## src/rtl/md_pkg.sv

```systemverilog
// Shared encodings for the MultDiv issue front end: E-stage MD op classes,
// MultDiv Op codes and the issue FSM states.
package md_pkg;

  localparam logic [3:0] MDC_NONE  = 4'd0;
  localparam logic [3:0] MDC_MULT  = 4'd1;
  localparam logic [3:0] MDC_MULTU = 4'd2;
  localparam logic [3:0] MDC_DIV   = 4'd3;
  localparam logic [3:0] MDC_DIVU  = 4'd4;
  localparam logic [3:0] MDC_MFHI  = 4'd5;
  localparam logic [3:0] MDC_MFLO  = 4'd6;
  localparam logic [3:0] MDC_MTHI  = 4'd7;
  localparam logic [3:0] MDC_MTLO  = 4'd8;

  localparam logic [1:0] MD_MULT  = 2'b00;
  localparam logic [1:0] MD_MULTU = 2'b01;
  localparam logic [1:0] MD_DIV   = 2'b10;
  localparam logic [1:0] MD_DIVU  = 2'b11;

  typedef enum logic [1:0] {
    ST_IDLE   = 2'd0,
    ST_LAUNCH = 2'd1,
    ST_RUN    = 2'd2
  } md_state_e;

  function automatic logic md_is_arith(input logic [3:0] mdc);
    logic r;
    case (mdc)
      MDC_MULT, MDC_MULTU, MDC_DIV, MDC_DIVU: r = 1'b1;
      default:                                r = 1'b0;
    endcase
    return r;
  endfunction

  function automatic logic [1:0] md_op_of(input logic [3:0] mdc);
    logic [1:0] r;
    case (mdc)
      MDC_MULT:  r = MD_MULT;
      MDC_MULTU: r = MD_MULTU;
      MDC_DIV:   r = MD_DIV;
      MDC_DIVU:  r = MD_DIVU;
      default:   r = MD_MULT;
    endcase
    return r;
  endfunction

endpackage

```

## src/rtl/hilo_regs.sv

```systemverilog
// Architectural HI/LO registers. A MultDiv result writes both halves; MTHI/MTLO
// write one half from rs.
module hilo_regs #(
  parameter int WIDTH = 32
) (
  input  logic             i_clk,
  input  logic             i_reset,
  input  logic             i_md_we,
  input  logic             i_hi_rs_we,
  input  logic             i_lo_rs_we,
  input  logic [WIDTH-1:0] i_md_hi,
  input  logic [WIDTH-1:0] i_md_lo,
  input  logic [WIDTH-1:0] i_rs,
  output logic [WIDTH-1:0] o_hi,
  output logic [WIDTH-1:0] o_lo
);

  logic [WIDTH-1:0] r_hi;
  logic [WIDTH-1:0] r_lo;

  // HI/LO storage; md and rs writes are mutually exclusive by FSM state
  always_ff @(posedge i_clk) begin
    if (i_reset) begin
      r_hi <= {WIDTH{1'b0}};
      r_lo <= {WIDTH{1'b0}};
    end else if (i_md_we) begin
      r_hi <= i_md_hi;
      r_lo <= i_md_lo;
    end else begin
      if (i_hi_rs_we) r_hi <= i_rs;
      if (i_lo_rs_we) r_lo <= i_rs;
    end
  end

  assign o_hi = r_hi;
  assign o_lo = r_lo;

endmodule

```

## src/rtl/md_issue_ctrl.sv

```systemverilog
// E-stage front end for MultDiv: launches ops, stalls E while the unit is busy,
// owns HI/LO and drops the result of an op flushed while in M.
module md_issue_ctrl
  import md_pkg::*;
#(
  parameter int WIDTH = 32
) (
  input  logic             i_clk,
  input  logic             i_reset,
  input  logic [3:0]       i_e_op,
  input  logic [WIDTH-1:0] i_e_rs,
  input  logic [WIDTH-1:0] i_e_rt,
  input  logic             i_e_flush,
  input  logic             i_md_busy,
  input  logic [WIDTH-1:0] i_md_hi,
  input  logic [WIDTH-1:0] i_md_lo,
  output logic             o_md_start,
  output logic [1:0]       o_md_op,
  output logic [WIDTH-1:0] o_md_a,
  output logic [WIDTH-1:0] o_md_b,
  output logic             o_stall,
  output logic [WIDTH-1:0] o_hi,
  output logic [WIDTH-1:0] o_lo,
  output logic [WIDTH-1:0] o_mf_data
);

  md_state_e        r_state;
  md_state_e        w_state_nxt;
  logic             r_cancel;
  logic             w_cancel_nxt;
  logic             w_md_we;
  logic             w_accept;
  logic             w_mt_ok;
  logic             r_md_start;
  logic [1:0]       r_md_op;
  logic [WIDTH-1:0] r_md_a;
  logic [WIDTH-1:0] r_md_b;
  logic [WIDTH-1:0] w_mf_data;

  // Busy is checked in IDLE too, so nothing issues into a unit still running after reset
  assign o_stall  = !i_reset && (i_e_op != MDC_NONE) &&
                    ((r_state != ST_IDLE) || i_md_busy);
  assign w_accept = (r_state == ST_IDLE) && md_is_arith(i_e_op) && !i_e_flush && !o_stall;
  assign w_mt_ok  = (r_state == ST_IDLE) && !i_e_flush && !o_stall;

  // FSM state and cancel flag
  always_ff @(posedge i_clk) begin
    if (i_reset) begin
      r_state  <= ST_IDLE;
      r_cancel <= 1'b0;
    end else begin
      r_state  <= w_state_nxt;
      r_cancel <= w_cancel_nxt;
    end
  end

  // Next state; a flush in LAUNCH hits the issuing op itself, later flushes are younger
  always_comb begin
    w_state_nxt  = r_state;
    w_cancel_nxt = r_cancel;
    w_md_we      = 1'b0;
    case (r_state)
      ST_IDLE: begin
        if (w_accept) w_state_nxt = ST_LAUNCH;
        else          w_state_nxt = ST_IDLE;
      end
      ST_LAUNCH: begin
        w_state_nxt = ST_RUN;
        if (i_e_flush) w_cancel_nxt = 1'b1;
        else           w_cancel_nxt = r_cancel;
      end
      ST_RUN: begin
        if (!i_md_busy) begin
          w_state_nxt  = ST_IDLE;
          w_cancel_nxt = 1'b0;
          w_md_we      = !r_cancel;
        end else begin
          w_state_nxt  = ST_RUN;
        end
      end
      default: begin
        w_state_nxt  = ST_IDLE;
        w_cancel_nxt = 1'b0;
      end
    endcase
  end

  // Launch registers toward MultDiv
  always_ff @(posedge i_clk) begin
    if (i_reset) begin
      r_md_start <= 1'b0;
      r_md_op    <= MD_MULT;
      r_md_a     <= {WIDTH{1'b0}};
      r_md_b     <= {WIDTH{1'b0}};
    end else begin
      r_md_start <= w_accept;
      if (w_accept) begin
        r_md_op <= md_op_of(i_e_op);
        r_md_a  <= i_e_rs;
        r_md_b  <= i_e_rt;
      end
    end
  end

  hilo_regs #(.WIDTH(WIDTH)) u_hilo (
    .i_clk      (i_clk),
    .i_reset    (i_reset),
    .i_md_we    (w_md_we),
    .i_hi_rs_we (w_mt_ok && (i_e_op == MDC_MTHI)),
    .i_lo_rs_we (w_mt_ok && (i_e_op == MDC_MTLO)),
    .i_md_hi    (i_md_hi),
    .i_md_lo    (i_md_lo),
    .i_rs       (i_e_rs),
    .o_hi       (o_hi),
    .o_lo       (o_lo)
  );

  // MF read port, no bypass of same-cycle writes
  always_comb begin
    w_mf_data = {WIDTH{1'b0}};
    case (i_e_op)
      MDC_MFHI: w_mf_data = o_hi;
      MDC_MFLO: w_mf_data = o_lo;
      default:  w_mf_data = {WIDTH{1'b0}};
    endcase
  end

  assign o_md_start = r_md_start;
  assign o_md_op    = r_md_op;
  assign o_md_a     = r_md_a;
  assign o_md_b     = r_md_b;
  assign o_mf_data  = w_mf_data;

endmodule

```

## config.mk

```make
export PLATFORM = ihp-sg13g2
export DESIGN_NAME = md_issue_ctrl
export DESIGN_NICKNAME = d
export VERILOG_FILES = /design/src/rtl/md_pkg.sv /design/src/rtl/hilo_regs.sv /design/src/rtl/md_issue_ctrl.sv
export SDC_FILE = /design/constraint.sdc
export NUM_CORES = 1
export LEC_CHECK = 0
export BUFFER_PORTS_ARGS = -buffer_cell sg13g2_buf_2
export CAP_MARGIN = 20
export CORE_ASPECT_RATIO = 0.9
export CORE_MARGIN = 17
export CORE_UTILIZATION = 51
export DETAILED_ROUTE_END_ITERATION = 8
export PLACE_DENSITY = 0.8
export SLEW_MARGIN = 40
export SYNTH_ARGS = -nofsm -noshare
export SYNTH_HDL_FRONTEND = slang
export SYNTH_SLANG_ARGS = --single-unit
```

## constraint.sdc

```tcl
create_clock -name i_clk -period 1.4 [get_ports i_clk]
set_input_delay 0.14 -clock i_clk [delete_from_list [all_inputs] [get_ports i_clk]]
set_output_delay 0.14 -clock i_clk [all_outputs]
set_load 0.01 [all_outputs]
```

==> flow_metrics.py <==
metrics = {
    "setup_path": {
        "cpMaxStageDelayCell": "dlygate4sd3_1",
        "crit_chain": "dlygate4sd3_1 > buf_2 > nand2b_1 > buf_1 > nand4_1 > buf_2 > buf_2 > buf_2 > nand2_1 > a21oi_1",
        "critical_path_buf_inv_count": 6,
        "crit_family": "buffers and inverters",
        "cp-end-kind": "flip-flop",
        "slowest_delay_ns": 0.36,
        "worstPathArrival_ns": 1.56,
        "path_class": "in -> reg",
        "required_ns": 1.63,
        "cp_max_fo": 8,
        "crit_top_cell": "buf_2",
        "critPathLaunchType": "input pin",
        "cp.depth": 10,
        "r2r_cells": 7,
    },
    "cells_and_area": {
        "drive_gt1_share_pct": 26.8,
        "fin_cells": 1554,
        "utilization_pct": 81.6,
        "diodes": 0,
        "nNetsFinal": 1686,
        "synthToLayoutAreaGrowth_pct": 56.6,
    },
    "global_route": {
        "grt.total_usage_pct": 16.5,
        "grt_pass1_vias": 9271,
        "grt_start_max_net_pins": 17,
        "grt_pass1_wl_mm": 71.6,
        "antenna_found_initial": 0,
        "gr-total-overflow": 0,
    },
    "placed_design": {
        "portBuffers": 299,
        "dp.cells": 1367,
        "gp_congestion": 0.595,
        "place_hpwl_mm": 32.2,
    },
    "die": {
        "initial_core_util_pct": 52.1,
        "std_cell_rows": 40,
        "die_area_um2": 38500,
        "tap_cells": 0,
        "die_x_um": 205,
        "ios": 300,
        "design.core.area_um2": 25800,
        "die_h_um": 188,
    },
    "sta": {
        "fmax_mhz": 750,
        "timing.slew.headroom_pct": 90.0,
        "skew_ns": 0.00451,
        "timing_hold_violations_final": 0,
        "slew_viol_final": 0,
        "tightest_slew_ns": 0.252,
        "finalCritPeriodShare_pct": 95.2,
        "drv_fanout": 1,
        "setup-tns-final_ns": 0,
        "fin_crit_ns": 1.33,
        "setup-violations-final": 0,
        "grt_setup_unrepaired": "no",
    },
    "yosys": {
        "synth_area_per_cell_um2": 15.3,
        "synth_cells": 878,
        "ys_ff_latch": 134,
        "ys.warnings.count": 1,
        "ys_types": 28,
        "yosysSeqAreaShare_pct": 48.9,
        "synth_ff_type": "dfrbpq_1",
        "synth_area_um2": 13400,
    },
    "clocking": {
        "clk_latency_ns": 0.37,
        "cts_buffers": 49,
        "cts_tree": "built",
        "ctsRootBufferMaster": "buf_8",
        "cts_max_path_buffers": 3,
        "path_clk_slew_ns": 0.03,
        "cts.sinks": 134,
        "cts-htree-levels": 5,
    },
    "outcome": {
        "status": "finished, violations left",
        "violations": "fanout limit",
    },
    "routing": {
        "antenna_left": 0,
        "first_pass_iters": 8,
        "drc_errors": 0,
        "wl_metal4_mm": 4.76,
        "wl_metal3_mm": 19.4,
        "viasPerCell": 6.13,
        "vias": 9533,
        "wl_metal2_mm": 24.5,
        "post_drt_wl_per_cell_um": 31.3,
        "dr.first_iter.drc_count": 934,
        "finalWirelength_mm": 48.7,
    },
    "pwr": {
        "power.density_nw_per_um2": 539,
        "leakage_nw": 496,
        "vdd_ir_drop_max_mv": 8.94,
    },
    "hold_path": {
        "holdPathStages": 3,
        "min_path_type": "in -> reg",
    },
    "job": {
        "max_cap_viol_count": 0,
    },
}
==> per-layer routing <==
layer | GRT usage [%] | share of wire [%]
Metal2 | 43.6 | 50
Metal4 | 1.70 | 9.8
Metal5 | 0 | 0.068
Metal3 | 23.1 | 40
==> cells in the final DEF (no fill, tap or decap), types with 17 or more instances in the layout <==
| cell | count |
|---|---|
| inv_1 | 139 |
| nand2_1 | 133 |
| buf_4 | 17 |
| dlygate4sd3_1 | 130 |
| buf_8 | 44 |
| dfrbpq_1 | 132 |
| o21ai_1 | 67 |
| buf_1 | 90 |
| a221oi_1 | 65 |
| buf_2 | 331 |
| nor3_1 | 65 |
| a22oi_1 | 33 |
| tiehi | 134 |
| a21oi_1 | 132 |
==> synthesized netlist by cell type (2+ instances only) <==
cell / count / share of area [%]
nand4_1: 2 / 0.16
a22oi_1: 33 / 2.7
buf_4: 24 / 2.6
nor4_2: 3 / 0.49
inv_1: 133 / 5.4
o21ai_1: 67 / 4.5
nor3_1: 65 / 4.4
nand3b_1: 2 / 0.19
buf_1: 30 / 1.6
buf_2: 26 / 1.8
nand3_1: 2 / 0.14
nand2_1: 133 / 7.2
nor2_1: 4 / 0.22
or2_1: 3 / 0.20
a221oi_1: 65 / 7.0
dfrbpq_1: 134 / 49
buf_16: 6 / 2.0
a21oi_1: 132 / 8.9
buf_8: 5 / 0.88
==> power by group <==
part / switching (mW) / total [mW] / internal, mW
registers: 0.0530 / 5.38 / 5.33
clock network: 1.50 / 4.90 / 3.40
logic: 0.542 / 1.06 / 0.514
==> flip-flops by register name (all words and copies together), names as in the netlist <==
register and cells:
r_state 2, r_cancel 1, u_hilo.o_lo 32, o_md_b 32, o_md_op 2, o_md_a 32
o_md_start 1, u_hilo.o_hi 32
==> area by class of cell <==
| class | count | area (µm²) |
|---|---|---|
| multi-input combinational | 518 | 4940 |
| inverter | 134 | 731 |
| fill | 944 | 4740 |
| clock buffer | 49 | 1500 |
| tie | 134 | 973 |
| timing repair buffer | 579 | 6290 |
| clock inverter | 6 | 32.7 |
| sequential | 134 | 6570 |
==> stage by stage <==
step | worst slack [ns] | instance area (µm²) | total power [mW] | hold WS [ns]
after floorplan | 0.321 | 14400 | 5.81 | 0.246
after global placement | 0.123 | 17300 | 6.16 | 0.284
after detailed placement | 0.0979 | 17300 | 6.17 | 0.292
after CTS | 0.101 | 21000 | 11.2 | 0.00172
after global routing | 0.0123 | 21000 | 11.6 | 0.0465
final | 0.0670 | 21000 | 11.3 | 0.0386
==> worst reg2reg max path, stage delays in order, from the launching register on <==
cell and delay, ns:
dfrbpq_2 0.21, inv_1 0.07, nor4_2 0.16, buf_1 0.12, buf_2 0.13, buf_1 0.19, a21oi_1 0.09, a221oi_1 0.18
==> cell families after synthesis <==
family	Yosys count	synth area share, %
flops	134	48.9
compound gates	297	23.1
xor+xnor	1	0.108
buf+inv	225	14.3
simple gates	220	13.5
other cells	1	0.0541
==> path summary, 6_finish.rpt <==
kind                           from                          end  slack (ns)
max reg2reg   r_state[1]$_SDFF_PP0_  u_hilo.o_hi[3]$_SDFFE_PP0P_        0.10
max                         i_reset      o_md_b[18]$_SDFFE_PP0P_        0.07
min                       i_md_busy        r_state[1]$_SDFF_PP0_        0.04
min reg2reg  o_md_a[8]$_SDFFE_PP0P_       o_md_a[8]$_SDFFE_PP0P_        0.30
==> what timing repair did <==
action,CTS,global route
gates resized for setup,0,10
hold endpoints to repair,129,0
setup buffers,0,2
endpoints found under the setup margin,0,33
hold buffers,130,0
Power figures use the tool's default switching activity.
